File: src/rtl/serial_link_arbiter_if.sv
// Requester, Arduino and serial-link signals shared by the arbiter and its environment.
interface serial_link_arbiter_if #(
  parameter int unsigned WIDTH = 16
);
  // Instruction-fetch requester
  logic             fetch_req;
  logic [WIDTH-1:0] fetch_addr;
  logic             fetch_gnt;
  logic             fetch_done;
  logic [WIDTH-1:0] fetch_data;
  // Data-access requester
  logic             mem_req;
  logic             mem_we;
  logic [WIDTH-1:0] mem_addr;
  logic [WIDTH-1:0] mem_wdata;
  logic             mem_gnt;
  logic             mem_done;
  logic [WIDTH-1:0] mem_rdata;
  // Arduino link
  logic             ard_receive_ready;
  logic             ard_data_ready;
  logic             ser_in;
  logic             ser_out;
  logic             ser_out_valid;
  logic             busy;

  // Arbiter side
  modport slave (
    input  fetch_req, fetch_addr, mem_req, mem_we, mem_addr, mem_wdata,
    input  ard_receive_ready, ard_data_ready, ser_in,
    output fetch_gnt, fetch_done, fetch_data, mem_gnt, mem_done, mem_rdata,
    output ser_out, ser_out_valid, busy
  );

  // Requesters plus Arduino side
  modport master (
    output fetch_req, fetch_addr, mem_req, mem_we, mem_addr, mem_wdata,
    output ard_receive_ready, ard_data_ready, ser_in,
    input  fetch_gnt, fetch_done, fetch_data, mem_gnt, mem_done, mem_rdata,
    input  ser_out, ser_out_valid, busy
  );
endinterface

File: src/rtl/serial_link_arbiter.sv
// Arbitrates fetch and data requesters onto one bit-serial Arduino link and frames each
// transaction as command bit, address and optional write data, MSB first.
module serial_link_arbiter #(
  parameter int unsigned WIDTH = 16
) (
  input logic                  clk,
  input logic                  rst,
  serial_link_arbiter_if.slave bus
);
  localparam int unsigned CntW = $clog2(WIDTH);
  localparam logic [CntW-1:0] CntMax = CntW'(WIDTH - 1);

  typedef enum logic [2:0] {
    StIdle, StWaitRr, StSendCmd, StSendAddr, StSendData, StWaitDr, StRecv, StDone
  } state_e;

  state_e           state_q, state_d;
  logic             owner_mem_q, owner_mem_d;  // 1 = data side owns the link
  logic             we_q, we_d;
  logic [WIDTH-1:0] addr_q, addr_d;
  logic [WIDTH-1:0] wdata_q, wdata_d;
  logic [CntW-1:0]  cnt_q, cnt_d;
  logic [WIDTH-1:0] sreg_q, sreg_d;

  // State register
  always_ff @(posedge clk or posedge rst) begin
    if (rst) begin
      state_q <= StIdle;
    end else begin
      state_q <= state_d;
    end
  end

  // Next-state logic; data side wins arbitration in idle
  always_comb begin
    state_d = state_q;
    unique case (state_q)
      StIdle:     if (bus.mem_req || bus.fetch_req) state_d = StWaitRr;
      StWaitRr:   if (bus.ard_receive_ready) state_d = StSendCmd;
      StSendCmd:  state_d = StSendAddr;
      StSendAddr: if (cnt_q == '0) state_d = we_q ? StSendData : StWaitDr;
      StSendData: if (cnt_q == '0) state_d = StDone;
      StWaitDr:   if (bus.ard_data_ready) state_d = StRecv;
      StRecv:     if (cnt_q == '0) state_d = StDone;
      StDone:     state_d = StIdle;
      default:    state_d = StIdle;
    endcase
  end

  // Datapath registers: latched request, bit counter, receive shift register
  always_ff @(posedge clk or posedge rst) begin
    if (rst) begin
      owner_mem_q <= 1'b0;
      we_q        <= 1'b0;
      addr_q      <= '0;
      wdata_q     <= '0;
      cnt_q       <= '0;
      sreg_q      <= '0;
    end else begin
      owner_mem_q <= owner_mem_d;
      we_q        <= we_d;
      addr_q      <= addr_d;
      wdata_q     <= wdata_d;
      cnt_q       <= cnt_d;
      sreg_q      <= sreg_d;
    end
  end

  // Datapath next-state: requests are sampled only at grant
  always_comb begin
    owner_mem_d = owner_mem_q;
    we_d        = we_q;
    addr_d      = addr_q;
    wdata_d     = wdata_q;
    cnt_d       = cnt_q;
    sreg_d      = sreg_q;
    unique case (state_q)
      StIdle: begin
        if (bus.mem_req) begin
          owner_mem_d = 1'b1;
          we_d        = bus.mem_we;
          addr_d      = bus.mem_addr;
          wdata_d     = bus.mem_wdata;
        end else if (bus.fetch_req) begin
          owner_mem_d = 1'b0;
          we_d        = 1'b0;
          addr_d      = bus.fetch_addr;
          wdata_d     = '0;
        end
      end
      StSendCmd, StWaitDr: cnt_d = CntMax;
      StSendAddr, StSendData: cnt_d = (cnt_q == '0) ? CntMax : cnt_q - CntW'(1);
      StRecv: begin
        sreg_d = {sreg_q[WIDTH-2:0], bus.ser_in};
        cnt_d  = cnt_q - CntW'(1);
      end
      default: ;
    endcase
  end

  // Outputs decoded from state only; ser_out is forced low outside frame bits
  always_comb begin
    bus.ser_out       = 1'b0;
    bus.ser_out_valid = 1'b0;
    unique case (state_q)
      StSendCmd: begin
        bus.ser_out       = we_q;
        bus.ser_out_valid = 1'b1;
      end
      StSendAddr: begin
        bus.ser_out       = addr_q[cnt_q];
        bus.ser_out_valid = 1'b1;
      end
      StSendData: begin
        bus.ser_out       = wdata_q[cnt_q];
        bus.ser_out_valid = 1'b1;
      end
      default: ;
    endcase
    bus.busy       = (state_q != StIdle);
    bus.fetch_gnt  = (state_q != StIdle) && !owner_mem_q;
    bus.mem_gnt    = (state_q != StIdle) && owner_mem_q;
    bus.fetch_done = (state_q == StDone) && !owner_mem_q;
    bus.mem_done   = (state_q == StDone) && owner_mem_q;
    bus.fetch_data = sreg_q;
    bus.mem_rdata  = sreg_q;
  end
endmodule

File: src/flat_wrapper.sv
// flat-port wrapper written by rule: the top's interface ports become plain ports
module serial_link_arbiter_flat 
#(
  parameter int unsigned WIDTH = 16
)
  (clk, rst, bus_fetch_req, bus_fetch_addr, bus_mem_req, bus_mem_we, bus_mem_addr, bus_mem_wdata, bus_ard_receive_ready, bus_ard_data_ready, bus_ser_in, bus_fetch_gnt, bus_fetch_done, bus_fetch_data, bus_mem_gnt, bus_mem_done, bus_mem_rdata, bus_ser_out, bus_ser_out_valid, bus_busy);
  serial_link_arbiter_if #(.WIDTH(WIDTH)) bus_i ();
  input logic clk;
  input logic rst;
  input wire logic [$bits(bus_i.fetch_req)-1:0] bus_fetch_req;
  input wire logic [$bits(bus_i.fetch_addr)-1:0] bus_fetch_addr;
  input wire logic [$bits(bus_i.mem_req)-1:0] bus_mem_req;
  input wire logic [$bits(bus_i.mem_we)-1:0] bus_mem_we;
  input wire logic [$bits(bus_i.mem_addr)-1:0] bus_mem_addr;
  input wire logic [$bits(bus_i.mem_wdata)-1:0] bus_mem_wdata;
  input wire logic [$bits(bus_i.ard_receive_ready)-1:0] bus_ard_receive_ready;
  input wire logic [$bits(bus_i.ard_data_ready)-1:0] bus_ard_data_ready;
  input wire logic [$bits(bus_i.ser_in)-1:0] bus_ser_in;
  output wire logic [$bits(bus_i.fetch_gnt)-1:0] bus_fetch_gnt;
  output wire logic [$bits(bus_i.fetch_done)-1:0] bus_fetch_done;
  output wire logic [$bits(bus_i.fetch_data)-1:0] bus_fetch_data;
  output wire logic [$bits(bus_i.mem_gnt)-1:0] bus_mem_gnt;
  output wire logic [$bits(bus_i.mem_done)-1:0] bus_mem_done;
  output wire logic [$bits(bus_i.mem_rdata)-1:0] bus_mem_rdata;
  output wire logic [$bits(bus_i.ser_out)-1:0] bus_ser_out;
  output wire logic [$bits(bus_i.ser_out_valid)-1:0] bus_ser_out_valid;
  output wire logic [$bits(bus_i.busy)-1:0] bus_busy;
  assign bus_i.fetch_req = bus_fetch_req;
  assign bus_i.fetch_addr = bus_fetch_addr;
  assign bus_i.mem_req = bus_mem_req;
  assign bus_i.mem_we = bus_mem_we;
  assign bus_i.mem_addr = bus_mem_addr;
  assign bus_i.mem_wdata = bus_mem_wdata;
  assign bus_i.ard_receive_ready = bus_ard_receive_ready;
  assign bus_i.ard_data_ready = bus_ard_data_ready;
  assign bus_i.ser_in = bus_ser_in;
  assign bus_fetch_gnt = bus_i.fetch_gnt;
  assign bus_fetch_done = bus_i.fetch_done;
  assign bus_fetch_data = bus_i.fetch_data;
  assign bus_mem_gnt = bus_i.mem_gnt;
  assign bus_mem_done = bus_i.mem_done;
  assign bus_mem_rdata = bus_i.mem_rdata;
  assign bus_ser_out = bus_i.ser_out;
  assign bus_ser_out_valid = bus_i.ser_out_valid;
  assign bus_busy = bus_i.busy;
  serial_link_arbiter #(.WIDTH(WIDTH)) u_core (.clk(clk), .rst(rst), .bus(bus_i));
endmodule
File: config.mk
export PLATFORM = ihp-sg13g2
export DESIGN_NAME = serial_link_arbiter_flat
export DESIGN_NICKNAME = d
export VERILOG_FILES = /design/src/rtl/serial_link_arbiter_if.sv /design/src/rtl/serial_link_arbiter.sv /design/src/flat_wrapper.sv
export SDC_FILE = /design/constraint.sdc
export NUM_CORES = 1
export LEC_CHECK = 0
export BUFFER_PORTS_ARGS = -buffer_cell sg13g2_buf_2
export CAP_MARGIN = 20
export CORE_MARGIN = 20
export CORE_UTILIZATION = 48
export DETAILED_ROUTE_END_ITERATION = 16
export PLACE_DENSITY = 0.75
export SYNTH_ARGS = -nofsm -noshare
export SYNTH_HDL_FRONTEND = slang
export SYNTH_SLANG_ARGS = --single-unit
File: constraint.sdc
create_clock -name clk -period 1.4 [get_ports clk]
set_clock_uncertainty 0.2 [all_clocks]
set_input_delay 0.07 -clock clk [delete_from_list [all_inputs] [get_ports clk]]
set_output_delay 0.07 -clock clk [all_outputs]
set_load 0.02 [all_outputs]
==> flow_metrics.py, run 1 <==
metrics = {
    "clocking": {
        "h-tree-depth": 4,
        "clkTransAtPathRegs_ns": 0.03,
        "cts_tree": "done",
        "cts.sinks": 57,
        "cts_root_buffer": "buf_4",
        "insertion_delay_ns": 0.33,
        "cts_buffers": 17,
        "clk_path_buf_depth": 2,
    },
    "pwr": {
        "swShare_pct": 23.2,
        "power.leakage_uw": 0.277,
        "p_per_area_nw_per_um2": 801,
        "p_int_uw": 4720,
        "p_sw_uw": 1430,
        "clkPwrFrac_pct": 21.8,
        "peakVddDrop_mv": 18.3,
        "p_comb_share_pct": 26.3,
        "p_seq_share_pct": 51.8,
    },
    "place": {
        "placed_cells": 396,
        "dp_hpwl_microns": 8880,
        "gp_congestion": 0.533,
        "port_buffers": 94,
    },
    "setup_path": {
        "cp-start-kind": "register",
        "worst_setup_path_end_kind": "output pin",
        "worstPathArrival_ns": 1.30,
        "critPathMaxFanout": 4,
        "required_ns": 1.13,
        "crit_type": "register to output pin",
    },
    "logic_synthesis": {
        "synth.net_count": 353,
        "yosys_warnings": 1,
        "syn_inst": 297,
        "synth_seq_cells": 57,
        "avgSynthCellArea_sq_um": 18.8,
        "netlist_area_sq_um": 5580,
        "ys_types": 32,
        "synth_area_leaders": "dfrbpq_1 50%, mux2_1 8.8%, o21ai_1 4.4%",
        "synth_top_area_share_pct": 50.0,
        "synth.largest_area_cell": "dfrbpq_1",
        "yosysSeqAreaShare_pct": 50.0,
    },
    "sta": {
        "tightest_slew_ns": 0.274,
        "hold_ws_ns": 0.0895,
        "clock.fmax_mhz": 636,
        "min_period_over_period_pct": 112,
        "tns_ns": -0.171,
        "final_max_slew_viol_count": 0,
        "slew_headroom_pct": 89.1,
        "rsz0062_at_grt": "yes",
        "fanout_violations": 1,
        "fin_crit_ns": 1.57,
        "setup_ws_ns": -0.171,
        "setup_viol": 1,
        "hold_viol": 0,
    },
    "die": {
        "die_w_microns": 148,
        "die_area_sq_um": 21900,
        "num_tap_cells": 0,
        "row_count": 27,
        "initial_utilization_pct": 50.9,
        "core_area_sq_um": 11000,
        "io_pins": 95,
        "die_height_microns": 148,
    },
    "grt": {
        "gr-total-overflow": 0,
        "track_usage_pct": 7.84,
        "grt_pass1_vias": 2812,
        "antenna_found_initial": 0,
        "grt_max_degree": 17,
        "grt_pass1_wl_microns": 19000,
    },
    "cells_and_area": {
        "layout_common_cells": "104 x buf_2, 56 x dlygate4sd3_1, 55 x dfrbpq_1",
        "final_cells": 479,
        "multiInputGateArea_sq_um": 2150,
        "fillCellCount": 492,
        "fin_nets": 530,
        "syn_to_final_growth_pct": 37.5,
        "seq_area_sq_um": 2800,
        "layout_commonest_cell": "buf_2",
        "diodes": 0,
        "drive_above_1_share_pct": 28.4,
        "utilization_pct": 70.0,
    },
    "status": {
        "violations": "max-fanout violations, negative setup slack",
        "status": "finished with violations",
    },
    "route": {
        "drtIter0Drc": 174,
        "viasPerCell": 5.76,
        "routedWlPerCell_microns": 26.2,
        "drtAntennaViolNets": 0,
        "drt-total-wl_microns": 12500,
        "num_vias": 2758,
        "drtPass1Iterations": 4,
        "drc_errors": 0,
    },
    "flow_run": {
        "maxCapViolations": 0,
    },
    "min_path": {
        "hold_path_class": "input pin to register",
    },
}
## cells in the mapped netlist (all sizes together)
cell and number:
or2 1, nand2b 4, a21oi 22, nand3 2, nand3b 2, and2 3
inv 21, nor2 7, dfrbpq 57, nor2b 21, a21o 2, a22oi 17
a221oi 6, buf 40, nor4 1, nor3 6, or4 1, nand2 20
mux2 27, xnor2 1, and3 1, mux4 6, xor2 2, o21ai 27
## metrics by stage
stage          setup WS (ns)  instance area, sq um  total power, uW
6_report              -0.171                  7680             6150
2_1_floorplan          0.259                  5590             4350
3_5_place_dp          0.0853                  6250             4610
4_1_cts               -0.178                  7650             6140
3_3_place_gp           0.117                  6250             4560
5_1_grt               -0.256                  7680             6400
## state kept, by name, summed over array words and instances, names as in the netlist
| register | flops |
|---|---|
| u_core.addr_q | 16 |
| u_core.bus.fetch_data | 16 |
| u_core.cnt_q | 4 |
| u_core.owner_mem_q | 1 |
| u_core.state_q | 3 |
| u_core.wdata_q | 16 |
| u_core.we_q | 1 |
## routing by layer
metal / global-route usage, % / routed length, microns / up-vias / part of all wire (%)
Metal3: 10.3 / 4590 / 69 / 37
Metal5: 0 / 0 / - / 0
Metal2: 22.4 / 7420 / 1263 / 59
Metal4: 0.171 / 519 / 0 / 4.1
Metal1: - / - / 1426 / -
## layout make-up
class / instances / area share [%]
repair buffers: 198 / 28.4
flip-flops and latches: 57 / 36.4
clock buffers: 17 / 5.11
multi-input cells: 179 / 28.0
clock inverters: 7 / 0.496
inverters: 21 / 1.51
## path summary, 6_finish.rpt
check	slack [ns]	endpoint	start	depth (start not counted)
setup reg to reg	0.08	u_core.state_q[0]$_DFFE_PP0P_	u_core.state_q[2]$_DFFE_PP0P_	5
hold / removal	0.09	u_core.wdata_q[2]$_DFFE_PP0P_	bus_mem_wdata[2]	4
setup / recovery	-0.17	bus_ser_out	u_core.cnt_q[0]$_DFFE_PP0P_	6
max in group asynchronous	0.39	u_core.addr_q[6]$_DFFE_PP0P_	rst	5
min in group asynchronous	0.18	u_core.wdata_q[7]$_DFFE_PP0P_	rst	3
hold reg to reg	0.09	u_core.addr_q[2]$_DFFE_PP0P_	u_core.addr_q[2]$_DFFE_PP0P_	2
## critical path, cell delays in order (launching register included)
cell,delay (ns)
dfrbpq_2,0.20
buf_8,0.09
mux4_1,0.23
mux2_1,0.12
a221oi_1,0.16
nor2_1,0.07
buf_2,0.11
## power groups by stage
stage / clock network (uW) / logic (uW) / registers [uW]
global placement: 0 / 1380 / 3180
CTS: 1360 / 1600 / 3180
global route: 1430 / 1740 / 3230
finish: 1340 / 1620 / 3190
detailed placement: 0 / 1420 / 3190
floorplan: 0 / 1250 / 3110
## logic make-up (layout without fill, tap and decap cells)
group / Yosys count / count (layout) / share of synthesized area (%)
XOR/XNOR: 3 / 3 / 0.780
AND/OR/NAND/NOR: 69 / 69 / 11.2
flip-flops: 57 / 57 / 50.0
buffers and inverters: 61 / 243 / 11.5
multiplexers: 33 / 33 / 12.9
AO/OA/AOI/OAI: 74 / 74 / 13.6
## timing repair
item,CTS,global route
hold endpoints to repair,42,0
setup endpoints to repair,2,5
setup buffers,0,3
resized for setup,10,3
pin swaps,2,0
hold buffers,56,0
Note: power is estimated with default switching activity, not from simulation.
==> run 2, diff against run 1 <==
- GPL_ROUTABILITY_DRIVEN: not set -> 0
- PLACE_DENSITY: 0.75 -> 0.82
==> run 2 against run 1 <==
The run still ends with max-fanout violations, negative setup slack unresolved; clock power barely moved; register-to-register slack got worse by 0.04 ns; final cell count rose by 1.3%; hold slack improved by 0.0052 ns; maximum frequency fell by 1.1%; critical path depth did not move; count of clock-buffer cells in the layout did not move.
==> flow_metrics.py, run 2 (synthesized netlist as in run 1, its figures left out) <==
metrics = {
    "route": {
        "viasPerCell": 5.94,
        "drtIter0Drc": 234,
        "num_vias": 2879,
        "drtAntennaViolNets": 0,
        "drt-total-wl_microns": 13600,
        "routedWlPerCell_microns": 28.0,
        "drc_errors": 0,
        "drtPass1Iterations": 4,
    },
    "cells_and_area": {
        "layout_common_cells": "103 x buf_2, 56 x dlygate4sd3_1, 55 x dfrbpq_1",
        "diodes": 0,
        "fin_nets": 536,
        "syn_to_final_growth_pct": 38.8,
        "drive_above_1_share_pct": 28.9,
        "layout_commonest_cell": "buf_2",
        "final_cells": 485,
        "utilization_pct": 70.7,
    },
    "die": {
        "initial_utilization_pct": 50.9,
        "die_height_microns": 148,
        "io_pins": 95,
        "num_tap_cells": 0,
        "row_count": 27,
        "core_area_sq_um": 11000,
        "die_w_microns": 148,
        "die_area_sq_um": 21900,
    },
    "pwr": {
        "power.leakage_uw": 0.280,
        "p_per_area_nw_per_um2": 807,
        "peakVddDrop_mv": 7.61,
    },
    "sta": {
        "setup_ws_ns": -0.189,
        "fin_crit_ns": 1.59,
        "clock.fmax_mhz": 629,
        "hold_viol": 0,
        "rsz0062_at_grt": "yes",
        "setup_viol": 1,
        "tightest_slew_ns": 0.302,
        "final_max_slew_viol_count": 0,
        "min_period_over_period_pct": 114,
        "slew_headroom_pct": 88.0,
        "fanout_violations": 1,
        "tns_ns": -0.189,
    },
    "clocking": {
        "cts.sinks": 57,
        "h-tree-depth": 4,
        "cts_root_buffer": "buf_4",
        "clk_path_buf_depth": 2,
        "cts_tree": "done",
        "clkTransAtPathRegs_ns": 0.03,
        "cts_buffers": 17,
        "insertion_delay_ns": 0.32,
    },
    "min_path": {
        "hold_path_class": "register to register",
    },
    "grt": {
        "gr-total-overflow": 0,
        "grt_pass1_wl_microns": 20100,
        "grt_util_metal3_pct": 10.5,
        "track_usage_pct": 8.29,
        "grt_use_metal4_pct": 0.663,
        "use_metal2_pct": 23.8,
        "antenna_found_initial": 0,
        "grt_pass1_vias": 2909,
        "busiest_layer": "Metal2",
        "grt_max_degree": 17,
    },
    "place": {
        "placed_cells": 395,
        "port_buffers": 94,
        "pre_cts_slack_ns": 0.0421,
        "dp_hpwl_microns": 9170,
    },
    "setup_path": {
        "crit_type": "register to output pin",
        "worst_setup_path_end_kind": "output pin",
        "critPathMaxFanout": 8,
        "cp-start-kind": "register",
        "slowest_stage": "dfrbpq_2",
        "worstPathArrival_ns": 1.32,
        "path_cells": "buf_8 > mux2_1 > mux4_1 > a221oi_1 > nor2_1 > buf_2",
        "required_ns": 1.13,
        "cpPeakStageDelay_ns": 0.21,
    },
    "status": {
        "status": "finished with violations",
        "violations": "max-fanout violations, negative setup slack",
    },
    "flow_run": {
        "maxCapViolations": 0,
    },
}
## run 2: changes by cell type in the layout (fill, tap and decap cells not counted)
cell,delta
and2_1,-1
buf_4,+2
buf_1,+4
buf_2,-1
and2_2,+1
buf_8,+1
inv_2,+1
inv_1,-1
## run 2: cell type report
class                           count  area (sq um)
Clock buffer                       17           392
Multi-Input combinational cell    179          2150
Clock inverter                      7          38.1
Inverter                           21           118
Fill cell                         451          3220
Timing Repair Buffer              204          2260
Sequential cell                    57          2800
## run 2: per-stage QoR
stage,total power [uW],cell area [sq um],hold slack [ns]
final,6260,7750,0.0947
after global routing,6510,7750,0.0735
after CTS,6180,7680,0.0733
after detailed placement,4670,6300,0.0495
after global placement,4580,6300,0.0475
after floorplan,4350,5590,-0.0192
## run 2: path summary, 6_finish.rpt
check                                               from                            end  slack [ns]  cells after the start
max in group asynchronous                            rst  u_core.addr_q[14]$_DFFE_PP0P_        0.38                      5
min in group asynchronous                            rst  u_core.wdata_q[8]$_DFFE_PP0P_        0.19                      3
min reg2reg                 u_core.addr_q[9]$_DFFE_PP0P_   u_core.addr_q[9]$_DFFE_PP0P_        0.09                      2
max                          u_core.cnt_q[2]$_DFFE_PP0P_                    bus_ser_out       -0.19                      6
max reg2reg                u_core.state_q[2]$_DFFE_PP0P_  u_core.state_q[0]$_DFFE_PP0P_        0.04                      5
min                         u_core.addr_q[9]$_DFFE_PP0P_   u_core.addr_q[9]$_DFFE_PP0P_        0.09                      2
## run 2: critical path, delay by kind of cell, from the launching register on
kind	cells	cell delay, ns
buf+inv	2	0.20
compound gates	1	0.16
flops	1	0.21
mux	2	0.36
simple gates	1	0.07
## run 2: power breakdown
part           total, uW  internal, uW  switching, uW
registers           3210          2920            282
logic               1690           950            741
clock network       1360           872            489
total               6260          4750           1510
## run 2: repair_timing
action,4_1_cts,5_1_grt
endpoints found under the setup margin,4,17
hold endpoints to repair,46,0
hold buffers,56,0
resized for setup,6,4
pin swaps,2,2
setup buffers,3,7
## run 2: metal layers
metal   vias up  wire length [microns]  share of wire, %
Metal5        -                      0                 0
Metal4        0                    997               7.3
Metal2     1306                   7670                56
Metal1     1438                      -                 -
Metal3      135                   4920                36
==> run 3, diff against run 2 <==
- ABC_AREA: not set -> 1
==> run 3 against run 2 <==
The flow still finishes with violations (max-fanout violations, negative setup slack); maximum frequency increased by 1.4%; sequential power increased by 9.7%; global-route usage decreased by 0.11 points; flip-flop and latch count unchanged; total power increased by 17%; die area decreased by 1.9%; utilization increased by 2.0 points; largest power group unchanged; highest routed layer unchanged.
==> flow_metrics.py, run 3 <==
metrics = {
    "grt": {
        "busiest_layer": "Metal2",
        "grt_use_metal4_pct": 0.108,
        "use_metal2_pct": 21.4,
        "grt_pass1_vias": 3079,
        "antenna_found_initial": 0,
        "track_usage_pct": 8.19,
        "grt_pass1_wl_microns": 19800,
        "gr-total-overflow": 0,
        "grt_max_degree": 17,
        "grt_util_metal3_pct": 12.3,
    },
    "sta": {
        "setup_viol": 1,
        "rsz0062_at_grt": "yes",
        "hold_viol": 0,
        "min_period_over_period_pct": 112,
        "fanout_violations": 1,
        "final_max_slew_viol_count": 0,
        "setup_ws_ns": -0.167,
        "hold_ws_ns": 0.0794,
        "slew_headroom_pct": 90.7,
        "tightest_slew_ns": 0.232,
        "fin_crit_ns": 1.57,
        "clock.fmax_mhz": 638,
    },
    "die": {
        "row_count": 27,
        "die_w_microns": 146,
        "core_area_sq_um": 10800,
        "die_height_microns": 146,
        "io_pins": 95,
        "num_tap_cells": 0,
        "die_area_sq_um": 21400,
        "initial_utilization_pct": 50.2,
    },
    "logic_synthesis": {
        "synth.net_count": 438,
        "synth_mux_area_share_pct": 0.667,
        "syn_inst": 382,
        "synthTopCellsByCount": "63 x nand2_1, 57 x dfrbpq_1, 51 x o21ai_1, 48 x inv_1, 35 x a21oi_1",
        "avgSynthCellArea_sq_um": 14.2,
        "synth_top_area_share_pct": 51.4,
        "synthXorXnorAreaFrac_pct": 0,
        "yosysSeqAreaShare_pct": 51.4,
        "synth_compound_gate_area_share_pct": 15.0,
        "yosys_warnings": 1,
        "yosysMostFrequentCell": "nand2_1",
        "ys_types": 23,
        "synth.largest_area_cell": "dfrbpq_1",
        "synth_seq_cells": 57,
        "synthSimpleGateAreaFrac_pct": 21.9,
        "netlist_area_sq_um": 5440,
        "synth-main-ff-cell": "dfrbpq_1",
        "synth_area_leaders": "dfrbpq_1 51%, o21ai_1 8.5%, nand2_1 8.4%",
        "synth_comb_area_leader": "simple AND/OR/NAND/NOR gates",
    },
    "cells_and_area": {
        "stdcell_area_sq_um": 7870,
        "syn_to_final_growth_pct": 44.6,
        "final_cells": 566,
        "layout_commonest_cell": "buf_2",
        "diodes": 0,
        "seq_area_sq_um": 2800,
        "fin_nets": 617,
        "drive_above_1_share_pct": 27.2,
        "layout_common_cells": "99 x buf_2, 58 x dlygate4sd3_1, 55 x nand2_1",
        "fillCellCount": 485,
        "multiInputGateArea_sq_um": 2100,
    },
    "setup_path": {
        "critPathMaxFanout": 6,
        "cp-start-kind": "register",
        "crit_type": "register to output pin",
        "cp-endpoint": "bus_ser_out",
        "r2r-start": "u_core.cnt_q[2]$_DFFE_PP0P_",
        "crit_start": "u_core.cnt_q[1]$_DFFE_PP0P_",
        "worst_setup_path_end_kind": "output pin",
        "worstPathArrival_ns": 1.30,
        "path_cells": "inv_2 > nand2_1 > a21oi_1 > a21oi_2 > nand2_1 > nand2_1 > nand2_1 > nand2_1 > nand3_1 > buf_2",
        "r2r_end": "u_core.state_q[1]$_DFFE_PP0P_",
        "rrSetupSlack_ns": 0.04,
        "cpPeakStageDelay_ns": 0.22,
        "required_ns": 1.13,
        "r2r_cells": 7,
        "path_common_cell": "nand2_1",
        "slowest_stage": "dfrbpq_2",
    },
    "place": {
        "dp_hpwl_microns": 9130,
        "postPlaceCellArea_sq_um": 6290,
        "port_buffers": 94,
        "placed_cells": 482,
    },
    "route": {
        "drtPass1Iterations": 4,
        "viasPerCell": 5.37,
        "metal3WireLength_microns": 5440,
        "metal2Wirelength_microns": 6970,
        "wl_metal4_microns": 455,
        "routedWlPerCell_microns": 22.7,
        "drtAntennaViolNets": 0,
        "drc_errors": 0,
        "drtIter0Drc": 169,
        "num_vias": 3038,
        "drt-total-wl_microns": 12900,
    },
    "min_path": {
        "holdPathStages": 4,
        "hold_path_class": "input pin to register",
        "min-delay-start": "bus_mem_wdata[8]",
    },
    "pwr": {
        "power.leakage_uw": 0.255,
        "p_per_area_nw_per_um2": 930,
        "peakVddDrop_mv": 15.9,
    },
    "flow_run": {
        "maxCapViolations": 0,
    },
    "clocking": {
        "cts_root_buffer": "buf_4",
        "cts.sinks": 57,
        "insertion_delay_ns": 0.34,
        "cts_tree": "done",
        "clk_path_buf_depth": 2,
        "h-tree-depth": 4,
        "cts_buffers": 17,
        "clkTransAtPathRegs_ns": 0.03,
    },
    "status": {
        "violations": "max-fanout violations, negative setup slack",
        "status": "finished with violations",
    },
}
==> run 3: cell types whose count changed after synthesis, sizes merged, moves of 8 or more <==
cell | before | now
a21oi | 22 | 36
a22oi | 17 | 1
buf | 40 | 32
inv | 21 | 53
mux2 | 27 | 2
nand2 | 20 | 64
nand2b | 4 | 18
nand3 | 2 | 28
nor2 | 7 | 34
nor2b | 21 | 1
o21ai | 27 | 51
==> run 3: metrics by stage <==
| step | total power, uW | TNS, ns | utilization, % | setup WS, ns |
|---|---|---|---|---|
| 3_5_place_dp | 5690 | 0 | 58.1 | 0.0946 |
| 2_1_floorplan | 4970 | 0 | - | 0.240 |
| 3_3_place_gp | 5600 | 0 | 58.1 | 0.128 |
| 5_1_grt | 7720 | -0.363 | 72.6 | -0.284 |
| 6_report | 7320 | -0.167 | 72.6 | -0.167 |
| 4_1_cts | 7190 | -0.117 | 71.2 | -0.117 |
==> run 3: cells by family after synthesis <==
group / after synthesis
multiplexers: 2
AND/OR/NAND/NOR: 149
flip-flops: 57
buffers and inverters: 85
AO/OA/AOI/OAI: 89
==> run 3: power breakdown <==
| part | switching [uW] | internal (uW) |
|---|---|---|
| combinational | 1460 | 993 |
| clock | 474 | 875 |
| sequential | 321 | 3190 |
==> run 3: repair_timing <==
action,in CTS,in global routing
setup buffers,1,1
endpoints found under the hold margin,46,0
gates resized for setup,13,26
setup endpoints to repair,1,4
hold buffers,58,0
pin swaps,0,10
==> run 3: worst max-delay path: cells and delay by family, from the launching register on <==
kind	cells	cell delay, ns
and+or+nand+nor	6	0.33
AOI/OAI and AO/OA	2	0.22
buffers and inverters	2	0.19
DFF	1	0.22
==> run 3: layer usage <==
| metal | part of all wire (%) | up-vias |
|---|---|---|
| Metal2 | 54 | 1341 |
| Metal3 | 42 | 74 |
| Metal4 | 3.5 | 0 |
| Metal1 | - | 1623 |
| Metal5 | 0 | - |
==> run 3: layout make-up <==
cell class / count / area share [%]
Multi-Input combinational cell: 240 / 26.8
Clock inverter: 7 / 0.484
Inverter: 53 / 3.99
Sequential cell: 57 / 35.6
Clock buffer: 17 / 4.98
Timing Repair Buffer: 192 / 28.2
==> run 3: worst min-delay path by stage <==
stage                                           end  slack, ns
2_1_floorplan         u_core.wdata_q[0]$_DFFE_PP0P_      -0.02
3_3_place_gp         u_core.wdata_q[13]$_DFFE_PP0P_       0.05
3_5_place_dp         u_core.wdata_q[15]$_DFFE_PP0P_       0.05
4_1_cts               u_core.wdata_q[8]$_DFFE_PP0P_       0.08
5_1_grt        u_core.bus.fetch_data[0]$_DFFE_PP0P_       0.07
6_report              u_core.wdata_q[8]$_DFFE_PP0P_       0.08
